$ cat src/rtl/c1_accum_w.sv
// Sequential ones'-complement accumulator: sums a valid/ready word stream with
// end-around carry and holds the packet result until the consumer takes it.
module c1_accum_w #(
  parameter int unsigned W       = 16,
  parameter int unsigned CNT_W   = 8,
  parameter bit          OUT_INV = 1'b0
) (
  input  logic             clk,
  input  logic             rst_b,
  input  logic             in_valid,
  output logic             in_ready,
  input  logic [W-1:0]     in_data,
  input  logic             in_sub,
  input  logic             in_last,
  output logic             out_valid,
  input  logic             out_ready,
  output logic [W-1:0]     out_sum,
  output logic [CNT_W-1:0] out_cnt,
  output logic             out_ovf,
  output logic             out_negz
);

  typedef enum logic {ST_ACC = 1'b0, ST_HOLD = 1'b1} state_e;

  localparam logic [W-1:0]     ALL_ONES = '1;
  localparam logic [CNT_W-1:0] CNT_MAX  = '1;

  state_e             state_q, state_d;
  logic [W-1:0]       acc_q, acc_d;
  logic [CNT_W-1:0]   cnt_q, cnt_d;
  logic               ovf_q, ovf_d;

  logic               in_ready_q, out_valid_q, out_ovf_q, out_negz_q;
  logic [W-1:0]       out_sum_q;
  logic [CNT_W-1:0]   out_cnt_q;

  logic [W-1:0]       op;
  logic [W:0]         sum_ext;
  logic [W-1:0]       acc_add;
  logic               ovf_add;

  // One C1 add step; the carry fold-back can never carry out again.
  always_comb begin
    op      = in_sub ? ~in_data : in_data;
    sum_ext = {1'b0, acc_q} + {1'b0, op};
    acc_add = sum_ext[W-1:0] + W'(sum_ext[W]);
    ovf_add = (acc_q[W-1] == op[W-1]) && (acc_add[W-1] != op[W-1]);
  end

  // Next state; output registers load the view of the next acc/cnt/ovf.
  always_comb begin
    state_d = state_q;
    acc_d   = acc_q;
    cnt_d   = cnt_q;
    ovf_d   = ovf_q;
    unique case (state_q)
      ST_ACC: begin
        if (in_valid) begin
          acc_d = acc_add;
          cnt_d = (cnt_q == CNT_MAX) ? cnt_q : cnt_q + CNT_W'(1);
          ovf_d = ovf_q | ovf_add;
          if (in_last) state_d = ST_HOLD;
        end
      end
      ST_HOLD: begin
        if (out_ready) begin
          state_d = ST_ACC;
          acc_d   = '0;
          cnt_d   = '0;
          ovf_d   = 1'b0;
        end
      end
      default: state_d = ST_ACC;
    endcase
  end

  always_ff @(posedge clk or negedge rst_b) begin
    if (!rst_b) begin
      state_q     <= ST_ACC;
      acc_q       <= '0;
      cnt_q       <= '0;
      ovf_q       <= 1'b0;
      in_ready_q  <= 1'b1;
      out_valid_q <= 1'b0;
      out_sum_q   <= OUT_INV ? ALL_ONES : '0;
      out_cnt_q   <= '0;
      out_ovf_q   <= 1'b0;
      out_negz_q  <= 1'b0;
    end else begin
      state_q     <= state_d;
      acc_q       <= acc_d;
      cnt_q       <= cnt_d;
      ovf_q       <= ovf_d;
      in_ready_q  <= (state_d == ST_ACC);
      out_valid_q <= (state_d == ST_HOLD);
      out_sum_q   <= OUT_INV ? ~acc_d : acc_d;
      out_cnt_q   <= cnt_d;
      out_ovf_q   <= ovf_d;
      out_negz_q  <= (acc_d == ALL_ONES);
    end
  end

  assign in_ready  = in_ready_q;
  assign out_valid = out_valid_q;
  assign out_sum   = out_sum_q;
  assign out_cnt   = out_cnt_q;
  assign out_ovf   = out_ovf_q;
  assign out_negz  = out_negz_q;

endmodule

$ cat config.mk
export PLATFORM = ihp-sg13g2
export DESIGN_NAME = c1_accum_w
export DESIGN_NICKNAME = d
export VERILOG_FILES = /design/src/rtl/c1_accum_w.sv
export SDC_FILE = /design/constraint.sdc
export NUM_CORES = 1
export LEC_CHECK = 0
export ABC_AREA = 1
export BUFFER_PORTS_ARGS = -buffer_cell sg13g2_buf_2
export CORE_MARGIN = 18
export CORE_UTILIZATION = 55
export CTS_BUF_LIST = sg13g2_buf_8
export DETAILED_ROUTE_END_ITERATION = 12
export PLACE_DENSITY_LB_ADDON = 0.2
export SLEW_MARGIN = 40
export SYNTH_ARGS = -nofsm -noshare
export SYNTH_HDL_FRONTEND = slang
export SYNTH_SLANG_ARGS = --single-unit
$ cat constraint.sdc
create_clock -name clk -period 4.91 [get_ports clk]
set_input_delay 0.7365 -clock clk [delete_from_list [all_inputs] [get_ports clk]]
set_output_delay 0.7365 -clock clk [all_outputs]
set_load 0.01 [all_outputs]
Word level (Yosys, flattened, before mapping)

Cells that the tools add are included.

Word-level logic and storage cells: 38
Bits of input ports: 22
Flip-flop bits (word level): 28
Output and inout bits: 28

Reductions and logical operators: 3
Add/sub/neg operators: 3
Muxes and demuxes: 15
Eq/ne operators: 7
Bitwise logic cells: 4

Operator list:

| operator                                                       | number |
|---|---|
| 16-bit 2-to-1 mux                                              | 3 |
| 16-bit one-hot mux with 2 select lines                         | 1 |
| 8-bit 2-to-1 mux                                               | 3 |
| 16-bit by 16-bit adder with 17-bit output                      | 1 |
| 16-bit by 1-bit adder with 16-bit output                       | 1 |
| 16-bit equality test (second input constant)                   | 1 |
| 16-bit inverter                                                | 1 |
| 8-bit one-hot mux with 2 select lines                          | 1 |
| 8-bit by 1-bit adder with 8-bit output (second input constant) | 1 |
| 8-bit equality test (second input constant)                    | 1 |
| 2-bit != test (second input constant)                          | 3 |
| 1-bit 2-to-1 mux                                               | 5 |
| 1-bit one-hot mux with 2 select lines                          | 2 |
| 3-bit AND reduction                                            | 1 |
| 1-bit inverter                                                 | 2 |
| 2-bit AND reduction                                            | 1 |
| 1-bit equality test                                            | 1 |
| 1-bit logical AND                                              | 1 |
| 1-bit != test                                                  | 1 |
| 1-bit OR                                                       | 1 |

Logic depth before layout (Yosys ltp)

Gate-level depths: netlist of run 1.

Word-level depth: 9
Depth in mapped cells: 37
Gate-level depth less buffers: 36

Least setup slack after synthesis of run 1

Ideal clock, no wire load.

Path kind: input port to flip-flop
Start: input port in_sub
End: register out_ovf_q, in the netlist out_ovf
Library setup time: 117 ps
Cell stages on the path: 32
Setup slack: 1581 ps
Data required time: 4793 ps
Data arrival time: 3212 ps
Path buffers: 1
Cells stage by stage: buf_16 -> nand2_2 -> nand3_1 -> o21ai_1 -> nand2_1 -> nand2_2 -> nand2_2 -> nand2_2 -> nand2_2 -> nand3_1 -> nand3_1 -> nand2_2 -> nand3_1 -> nand2_2 -> nand2_2 -> nand2_2 -> nand2_2 -> nand2_2 -> nand2_2 -> nand2_2 -> nand4_1 -> nor3_2 -> nand3_1 -> nor3_2 -> nand3_1 -> nor3_2 -> nand4_1 -> nand2_2 -> nand2_1 -> nand3b_1 -> nand2_1 -> nand2_1

Word-level cells in the longest chain between the ends: 8
Elaborated cells between the ends (all ways): 9
Classes of those cells: 2 x add/sub; 2 x eq/ne; 3 x mux; 1 x bitwise; 1 x reduce/logical

RTL lines:

| item                                      | line | text |
|---|---|---|
| start: declaration                        | 13   | `input logic in_sub,` |
| 16-bit 2-to-1 mux *                       | 44   | `op = in_sub ? ~in_data : in_data;` |
| 16-bit by 16-bit adder with 17-bit output | 45   | `sum_ext = {1'b0, acc_q} + {1'b0, op};` |
| 16-bit by 1-bit adder with 16-bit output  | 46   | `acc_add = sum_ext[W-1:0] + W'(sum_ext[W]);` |
| 1-bit != test                             | 47   | `ovf_add = (acc_q[W-1] == op[W-1]) && (acc_add[W-1] != op[W-1]);` |
| 1-bit logical AND *                       | 47   |  |
| 1-bit OR *                                | 61   | `ovf_d = ovf_q \| ovf_add;` |
| 1-bit 2-to-1 mux *                        | 58   | `if (in_valid) begin` |
| 1-bit one-hot mux with 2 select lines *   | 56   | `unique case (state_q)` |
| end signal: assignment                    | 98   | `out_ovf_q <= ovf_d;` |
| end: declaration                          | 33   | `logic in_ready_q, out_valid_q, out_ovf_q, out_negz_q;` |

Mark *: on every way between the ends. The rest lies on a longest branch, timed or not. The select of a mux whose other input is x is not followed.
A chain may end at the register's enable or synchronous reset.

Final worst setup path of run 1

Same ends and word-level chain as after synthesis.

==> results by group, run 1 <==
Status
  • Status: finished, final reports clean

Logic synthesis
  • Net Count, Synth: between 300 and 400
  • Sequential area share after synthesis: 0.337
  • Post-Syn Instances: 333
  • Biggest area consumer among synthesized cells: dfrbpq_1
  • Cell variety after synth: 23
  • Synthesized area: between 0.004 and 0.005 mm²
  • Yosys top cell area share: 0.337
  • Syn. warnings: 1
  • Yosys reg bits: 28
  • Syn avg cell area: about 12 µm²
  • Main area contributors after synthesis: dfrbpq_1 34%, nand2_1 12%, xor2_1 7.1%

Cells and area
  • Layout Cell Area excl Fill: around 0.0046 mm²
  • Share of layout cells above drive strength 1: 0.194
  • Layout Area Growth over Synthesis: 13.2%
  • Final nets: ~420
  • Diodes inserted: 0
  • Post-layout util: 0.648

Die
  • Core Area: 0.00711 mm²
  • Ports: 50
  • TAP cells: 0
  • Row Count: 22
  • Initial Util: 0.573
  • Die width: between 100 and 150 µm
  • Die area: approximately 0.015 mm²
  • Die height: about 120 µm

Setup path
  • R2R Setup Slk: about 1.8 ns
  • Critical R2R Capture: out_ovf
  • CP required: 4.94 ns
  • Instance count on the critical path: 33
  • WP buf/inv: 2
  • Critical Path AT: ~3.8 ns
  • RR Startpoint: out_sum[0]
  • Crit path to: out_ovf
  • CP max FO: 7
  • CP dominant cell by count: nand2_2
  • CP Launch Type: input port
  • Delay-heaviest family, CP: simple AND/OR/NAND/NOR gates
  • Worst path max stage delay: 0.22 ns
  • Kind of critical path: in2reg
  • Endpoint type of the worst setup path: flop
  • CP Launch Point: in_sub
  • CP max-delay cell: buf_1
  • Reg2Reg Depth: 30

Drt
  • Antenna viol nets, final: 0
  • Via count: between 2,000 and 2,500
  • Vias/cell: ~5.5
  • Total wire length: 7.95 mm
  • Post-DR wirelength/cell: 20.3 µm
  • TritonRoute pass-1 iters: 5
  • # DRC: 0
  • Initial drt markers: 110

STA
  • Hold Slack: 0.294 ns
  • Worst Max-Slew Pin Slew: ~0.26 ns
  • Setup TNS: 0 ns
  • Final setup fails: 0
  • Final Hold Fails: 0
  • Max-slew headroom: 0.895
  • Min Tclk post-route: 3.80 ns
  • Final Cycle Share: 0.774
  • Unrepaired setup endpoints after global routing: false
  • Max-fanout violation count: 0
  • Fmax: roughly 260 MHz
  • Final Skew: between 0.003 and 0.004 ns
  • Max-slew violations: 0

Clock network
  • Clock buffer depth: 2
  • Total setup buffers inserted after CTS: 0
  • H-tree Lvls: 2
  • Post-CTS Hold Fix Bufs: 0
  • Root Driver: buf_8
  • TritonCTS Buffers: 5
  • CTS tree: built
  • Clock-pin slew on the worst setup and hold paths: roughly 0.03 ns
  • Post-cts resize count: 0
  • CTS sink cnt: 28
  • Worst skew pair latency: 0.15 ns

Job
  • Maximum Capacitance Violations: 0

Global routing
  • Largest net degree at the start of global routing: 9
  • Vias in the first global route: ~2,200
  • Congestion Overflow GR: 0
  • First-pass GRT wire length: about 13 mm
  • All-layer global routing usage: 0.0772
  • Antenna violations before repair: 0

Worst hold path
  • Hold WC Path Type: reg2reg

Power and ir drop
  • Pwr dens: around 230 mW/mm²
  • Maximum vdd drop: roughly 3.1 mV
  • Lkg Pwr: approximately 180 nW

Place
  • Routability cong.: between 0.5 and 0.6
  • Port buffer count: ~50
  • HPWL after detailed placement: 6.70 mm
  • Post-DP Area: about 0.0045 mm²
metrics by stage:
| step | power (mW) | setup slack, ns | cells |
|---|---|---|---|
| floorplan | 0.807 | 1.58 | 333 |
| global placement | 0.936 | 1.07 | 386 |
| detailed placement | 0.950 | 0.974 | 386 |
| CTS | 1.08 | 1.13 | 391 |
| global route | 1.16 | 0.698 | 391 |
| finish | 1.08 | 1.11 | 391 |
worst min-delay path by stage:
stage                    start    endpoint  slack (ns)  cells past startpoint
floorplan           out_cnt[6]  out_cnt[6]        0.30                      2
global placement    out_cnt[7]  out_cnt[7]        0.28                      2
detailed placement  out_cnt[7]  out_cnt[7]        0.29                      2
CTS                 out_cnt[7]  out_cnt[7]        0.29                      2
global route        out_cnt[6]  out_cnt[6]        0.31                      2
finish              out_cnt[7]  out_cnt[7]        0.29                      2
sequential cells by signal, indices dropped and copies added (netlist names):
register   cells
out_sum       16
out_cnt        8
in_ready       1
out_negz       1
out_ovf        1
out_valid      1
Yosys cell counts (all sizes together):
cell     n
a21oi   18
and2     4
buf      4
dfrbpq  28
inv     54
nand2   83
nand2b   7
nand3   25
nand3b   1
nand4    6
nor2    34
nor2b   16
nor3     5
o21ai   15
xnor2   13
xor2    20
report_power, final:
part           total (mW)  internal (mW)  switching, mW
registers           0.447          0.412         0.0359
clock network       0.131         0.0753         0.0557
logic               0.500          0.199          0.301
kinds of logic after synthesis:
group,share of synthesized area
AOI/OAI and AO/OA,0.0749
buffers and inverters,0.0937
DFF,0.337
and+or+nand+nor,0.376
xor gates and xnor gates,0.118
layout make-up:
type / count / area [µm²]
fillers: 406 / 2500
multi-input cells: 247 / 2320
flip-flops and latches: 28 / 1370
repair buffers: 57 / 503
inverters: 54 / 299
clock buffers: 5 / 118
worst min-delay path: stages (launching register included):
cell      delay [ns]
dfrbpq_1        0.18
a21oi_1         0.05
nor2_1          0.03
metal layers:
layer,wire (µm),GRT usage,share of wire
Metal3,3320,0.119,0.42
Metal5,0,0,0
Metal4,166,0.000965,0.021
Metal2,4470,0.199,0.56
layout by cell type (no fill, tap or decap):
cell type,instances
dfrbpq_1,28
xor2_1,20
o21ai_1,15
a21oi_1,17
nor2b_2,1
nand3_1,25
nand2b_1,7
nor3_1,1
inv_1,53
nand2_2,15
nand4_1,6
buf_1,8
xnor2_1,13
a21oi_2,1
nor3_2,4
and2_1,4
nand2_1,68
buf_2,49
nor2_1,34
nand3b_1,1
buf_8,5
inv_4,1
nor2b_1,15
Power figures use the tool's default switching activity.
==> run 2: changes to the inputs <==
--- a/config.mk
+++ b/config.mk
@@ -5,7 +5,7 @@
 export SDC_FILE = /design/constraint.sdc
 export NUM_CORES = 1
 export LEC_CHECK = 0
-export ABC_AREA = 1
+export ABC_AREA = 0
 export BUFFER_PORTS_ARGS = -buffer_cell sg13g2_buf_2
 export CORE_MARGIN = 18
 export CORE_UTILIZATION = 55
==> constraint.sdc (replaced) <==
create_clock -name clk -period 3.45 [get_ports clk]
set_input_delay 0.5175 -clock clk [delete_from_list [all_inputs] [get_ports clk]]
set_output_delay 0.5175 -clock clk [all_outputs]
set_load 0.01 [all_outputs]
==> results by group, run 2 <==
Clock network
  • CTS sink cnt: 28
  • Worst skew pair latency: 0.14 ns
  • CTS tree: built
  • TritonCTS Buffers: 5
  • Post-cts resize count: 0
  • Post-CTS Hold Fix Bufs: 0
  • Clock-pin slew on the worst setup and hold paths: 0.03 ns
  • Root Driver: buf_8
  • Clock buffer depth: 2
  • Total setup buffers inserted after CTS: 0
  • H-tree Lvls: 2

Logic synthesis
  • Simple-gate area share of the yosys netlist: 0.320
  • Yosys reg bits: 28
  • Biggest area consumer among synthesized cells: dfrbpq_1
  • Post-synthesis mux area share: 0.0203
  • XOR/XNOR Fraction of Synth Area: 0.125
  • Synthesized area: 0.00625 mm²
  • Sequential area share after synthesis: 0.220
  • Cell variety after synth: 36
  • Syn. warnings: 1
  • Top_reg_cell synth: dfrbpq_1
  • Count leader, synth: nand2_1
  • Post-synthesis compound-gate area fraction: 0.214
  • Syn avg cell area: around 12 µm²
  • Yosys top cell area share: 0.220
  • Main area contributors after synthesis: dfrbpq_1 22%, xnor2_1 7.2%, o21ai_1 6.0%
  • Post-synth top cells: 47 x nand2_1, 41 x o21ai_1, 39 x inv_1
  • Net Count, Synth: approximately 530
  • Post-Syn Instances: 503
  • Largest family of logic cells by synthesized area: simple AND/OR/NAND/NOR gates

Drt
  • Initial drt markers: roughly 250
  • Wire length on Metal4: around 470 µm
  • Vias/cell: 6.55
  • TritonRoute pass-1 iters: 5
  • Metal2 WL: approximately 6.7 mm
  • Via count: ~3,600
  • # DRC: 0
  • Antenna viol nets, final: 0
  • Total wire length: roughly 13 mm
  • Wire length on Metal3: around 5.8 mm
  • Post-DR wirelength/cell: 23.4 µm

Setup path
  • Worst path max stage delay: approximately 0.39 ns
  • Delay-heaviest family, CP: simple AND/OR/NAND/NOR gates
  • CP Launch Point: in_sub
  • Critical R2R Capture: out_negz
  • CP Launch Type: input port
  • Instance count on the critical path: 15
  • CP max FO: 8
  • WP buf/inv: 2
  • RR Startpoint: out_sum[1]
  • Kind of critical path: in2reg
  • Reg2Reg Depth: 14
  • Critical Path AT: between 3 and 4 ns
  • R2R Setup Slk: about 0.46 ns
  • CP Cell Sequence: buf_2 > buf_2 > nor2_1 > and2_1 > a221oi_1 > nor3_2 > a221oi_1 > nor4_1 > nor4_2 > xnor2_1 > xnor2_1 > a22oi_1 > nor4_2 > nand4_1 > nor4_2
  • Crit path to: out_negz
  • CP dominant cell by count: nor4_2
  • Endpoint type of the worst setup path: flop
  • CP required: between 3 and 4 ns
  • CP max-delay cell: a221oi_1

STA
  • Worst Max-Slew Pin Slew: between 0.4 and 0.5 ns
  • Final Hold Fails: 0
  • Setup TNS: 0 ns
  • Final setup fails: 0
  • Final Skew: 0.00198 ns
  • Max-fanout violation count: 0
  • Final Cycle Share: 0.903
  • Fmax: 321 MHz
  • Worst setup slack after layout: 0.335 ns
  • Max-slew violations: 0
  • Min Tclk post-route: approximately 3.1 ns
  • Max-slew headroom: 0.837
  • Unrepaired setup endpoints after global routing: false

Place
  • Post-DP Area: about 0.0065 mm²
  • # placed instances: around 550
  • Port buffer count: slightly below 50
  • Routability cong.: 0.508
  • Post-place setup slack: 0.219 ns
  • HPWL after detailed placement: around 11 mm

Cells and area
  • Layout Area Growth over Synthesis: 6.01%
  • Layout Cell Area excl Fill: approximately 0.0066 mm²
  • Max reg flops: 16
  • Diodes inserted: 0
  • Most common cell after layout, fill and taps aside: buf_2
  • Final Non-Filler Cells: roughly 550
  • Share of layout cells above drive strength 1: 0.130
  • Final nets: between 500 and 600
  • Most frequent cells in the layout: 51 x buf_2, 47 x nand2_1, 41 x o21ai_1, 39 x inv_1, 34 x a21oi_1

Worst hold path
  • Worst Hold Launch: out_ovf
  • Hold WC Path Type: reg2reg

Status
  • Status: finished, final reports clean

Die
  • Core Area: between 0.01 and 0.015 mm²
  • Die width: around 140 µm
  • Die area: 0.0203 mm²
  • Ports: 50
  • TAP cells: 0
  • Die height: roughly 140 µm
  • Initial Util: 0.577
  • Row Count: 27

Global routing
  • All-layer global routing usage: 0.0883
  • Largest net degree at the start of global routing: 9
  • Antenna violations before repair: 0
  • Congestion Overflow GR: 0
  • First-pass GRT wire length: between 20 and 25 mm
  • Vias in the first global route: roughly 3,500

Power and ir drop
  • Pwr dens: 309 mW/mm²
  • Lkg Pwr: ~290 nW
  • Maximum vdd drop: 2.92 mV

Job
  • Maximum Capacitance Violations: 0
[run 2: cell count changes after synthesis, moves of 15 or more]
cell,delta
nor3_1,+19
buf_1,+17
o21ai_1,+26
nand2_2,-15
a21oi_1,+17
xnor2_1,+18
a22oi_1,+19
a21o_1,+15
and2_1,+15
nand2_1,-21
[run 2: layout make-up]
class	instances	area [µm²]
Fill cell	619	4200
Sequential cell	28	1370
Timing Repair Buffer	80	673
Inverter	39	212
Clock buffer	5	118
Multi-Input combinational cell	400	4250
[run 2: per-layer routing]
layer | GRT usage | part of all wire | up-vias
Metal2 | 0.225 | 0.51 | 1646
Metal4 | 0.00161 | 0.037 | 0
Metal3 | 0.137 | 0.45 | 110
Metal5 | 0 | 0 | -
Metal1 | - | - | 1860
[run 2: logic make-up (layout without fill, tap and decap cells)]
logic type                after synthesis  count (layout)
xor gates and xnor gates               54              54
and+or+nand+nor                       212             212
DFF                                    28              28
AOI/OAI and AO/OA                     127             127
buffers and inverters                  75             124
muxes                                   7               7
[run 2: through the flow]
stage                     hold WS, ns  utilization  total power [mW]
after floorplan                 0.287            -              1.59
after global placement          0.284        0.601              1.83
after detailed placement        0.286        0.601              1.86
after CTS                       0.305        0.612              2.04
after global routing            0.316        0.612              2.21
final                           0.303        0.612              2.05
[run 2: worst reg2reg max path: stages, from the launching register on]
cell and delay [ns]:
dfrbpq_1 0.21, buf_1 0.15, nand3b_1 0.15, and3_1 0.13, a221oi_1 0.36, nor3_2 0.17
a221oi_1 0.39, nor4_1 0.15, nor4_2 0.23, xnor2_1 0.20, xnor2_1 0.13, a22oi_1 0.11
nor4_2 0.17, nand4_1 0.19, nor4_2 0.11
[run 2: worst min path at each step]
| stage | to | depth (start not counted) |
|---|---|---|
| final | out_ovf | 2 |
| after global routing | out_ovf | 2 |
| after CTS | out_ovf | 2 |
| after detailed placement | out_ovf | 2 |
| after global placement | out_ovf | 2 |
| after floorplan | out_ovf | 2 |
[run 2: power breakdown]
group	internal (mW)	total [mW]	switching (mW)
sequential	0.587	0.679	0.0919
combinational	0.498	1.19	0.693
clock	0.107	0.179	0.0715
total	1.19	2.05	0.857
==> run 3: changes to the inputs <==
--- a/config.mk
+++ b/config.mk
@@ -7,6 +7,7 @@
 export LEC_CHECK = 0
 export ABC_AREA = 0
 export BUFFER_PORTS_ARGS = -buffer_cell sg13g2_buf_2
+export CORE_ASPECT_RATIO = 1.2
 export CORE_MARGIN = 18
 export CORE_UTILIZATION = 55
 export CTS_BUF_LIST = sg13g2_buf_8
==> results by group, run 3 (synthesized netlist as in run 2, its figures left out) <==
Clock network
  • Post-cts resize count: 0
  • TritonCTS Buffers: 5
  • Root Driver: buf_8
  • CTS sink cnt: 28
  • Clock-pin slew on the worst setup and hold paths: ~0.03 ns
  • Post-CTS Hold Fix Bufs: 0
  • Clock buffer depth: 2
  • CTS tree: built
  • H-tree Lvls: 2
  • Total setup buffers inserted after CTS: 0
  • Worst skew pair latency: approximately 0.14 ns

Global routing
  • First-pass GRT wire length: roughly 21 mm
  • Congestion Overflow GR: 0
  • Largest net degree at the start of global routing: 9
  • Antenna violations before repair: 0
  • Vias in the first global route: approximately 3,400
  • All-layer global routing usage: 0.0887

Setup path
  • Kind of critical path: in2reg
  • CP Cell Sequence: buf_2 > buf_1 > buf_2 > xor2_1 > xnor2_1 > and2_1 > nand4_1 > nand4_1 > a22oi_1 > nor3_2 > and4_1 > nand3b_1 > a21oi_2 > xor2_1 > a22oi_1 > nor4_2
  • CP max-delay cell: xor2_1
  • WP buf/inv: 3
  • Endpoint type of the worst setup path: flop
  • CP max FO: 7
  • Worst path max stage delay: 0.28 ns
  • CP required: 3.45 ns
  • Delay-heaviest family, CP: simple AND/OR/NAND/NOR gates
  • Critical Path AT: a little over 3 ns
  • CP Launch Type: input port

Drt
  • # DRC: 0
  • TritonRoute pass-1 iters: 4
  • Initial drt markers: roughly 280
  • Antenna viol nets, final: 0
  • Total wire length: between 10 and 15 mm
  • Vias/cell: 6.39
  • Via count: ~3,500
  • Post-DR wirelength/cell: 23.6 µm

Cells and area
  • Layout Area Growth over Synthesis: 5.81%
  • Most frequent cells in the layout: 52 x buf_2, 47 x nand2_1, 41 x o21ai_1, 39 x inv_1, 34 x a21oi_1
  • Most common cell after layout, fill and taps aside: buf_2
  • Post-layout util: 0.601
  • Final nets: between 500 and 600
  • Layout Cell Area excl Fill: roughly 0.0066 mm²
  • Share of layout cells above drive strength 1: 0.133
  • Layout fillers: between 600 and 700
  • Diodes inserted: 0
  • Max reg flops: 16
  • Final Non-Filler Cells: between 500 and 600

Die
  • Die height: 153 µm
  • Row Count: 30
  • Ports: 50
  • TAP cells: 0
  • Core Area: 0.0110 mm²
  • Die width: approximately 130 µm
  • Die area: between 0.02 and 0.025 mm²
  • Initial Util: 0.568

STA
  • Final setup fails: 0
  • Hold Slack: between 0.2 and 0.3 ns
  • Worst Max-Slew Pin Slew: about 0.47 ns
  • Final Cycle Share: 0.890
  • Min Tclk post-route: a little over 3 ns
  • Max-fanout violation count: 0
  • Final Skew: between 0.002 and 0.0025 ns
  • Max-slew violations: 0
  • Final Hold Fails: 0
  • Max-slew headroom: 0.812
  • Unrepaired setup endpoints after global routing: false
  • Setup TNS: 0 ns
  • Fmax: 326 MHz

Place
  • Routability cong.: 0.474
  • # placed instances: ~550
  • Port buffer count: 49
  • Post-DP Area: roughly 0.0065 mm²
  • HPWL after detailed placement: 10.8 mm

Worst hold path
  • Hold WC Path Type: reg2reg

Power and ir drop
  • Pwr dens: about 310 mW/mm²
  • Maximum vdd drop: 2.64 mV
  • Lkg Pwr: ~300 nW

Job
  • Maximum Capacitance Violations: 0

Status
  • Status: finished, final reports clean
run 3: changes by cell type in the layout (fill, tap and decap cells not counted), sizes merged:
cell,change
buf,-2
run 3: cell type report:
class / count / area [µm²] / area share
repair buffers: 78 / 660 / 0.0999
inverters: 39 / 212 / 0.0321
multi-input cells: 400 / 4250 / 0.643
clock buffers: 5 / 118 / 0.0178
flip-flops and latches: 28 / 1370 / 0.208
run 3: per-stage QoR:
step	setup slack, ns	total power [mW]
5_1_grt	0.172	2.21
4_1_cts	0.438	2.04
3_5_place_dp	0.284	1.86
6_report	0.381	2.05
2_1_floorplan	0.850	1.59
3_3_place_gp	0.365	1.84
run 3: worst paths after layout:
| check | from | endpoint | slack (ns) | depth (start not counted) |
|---|---|---|---|---|
| max | in_sub | out_negz | 0.38 | 16 |
| min | out_ovf | out_ovf | 0.30 | 2 |
| max reg2reg | out_sum[0] | out_negz | 0.61 | 15 |
| min reg2reg | out_ovf | out_ovf | 0.30 | 2 |
| max in group asynchronous | rst_b | out_cnt[7] | 2.55 | 2 |
| min in group asynchronous | rst_b | out_cnt[1] | 0.60 | 1 |
run 3: power breakdown:
| group | internal [mW] | switching, mW |
|---|---|---|
| Sequential | 0.587 | 0.0978 |
| Clock | 0.107 | 0.0724 |
| Combinational | 0.495 | 0.685 |
| Total | 1.19 | 0.855 |
run 3: layer usage:
layer   GRT usage  share of wire  wire length (µm)  up-vias
Metal4   0.000910          0.038               496        0
Metal2      0.246           0.57              7390     1567
Metal5          0              0                 0        -
Metal1          -              -                 -     1851
Metal3      0.123           0.39              5130       97
run 3: worst register-to-register path, delay by kind of cell, from the launching register on:
family / cells / stage delay [ns]
buffers and inverters: 2 / 0.35
AOI/OAI and AO/OA: 6 / 0.96
xor gates and xnor gates: 1 / 0.13
and+or+nand+nor: 6 / 1.02
DFF: 1 / 0.24
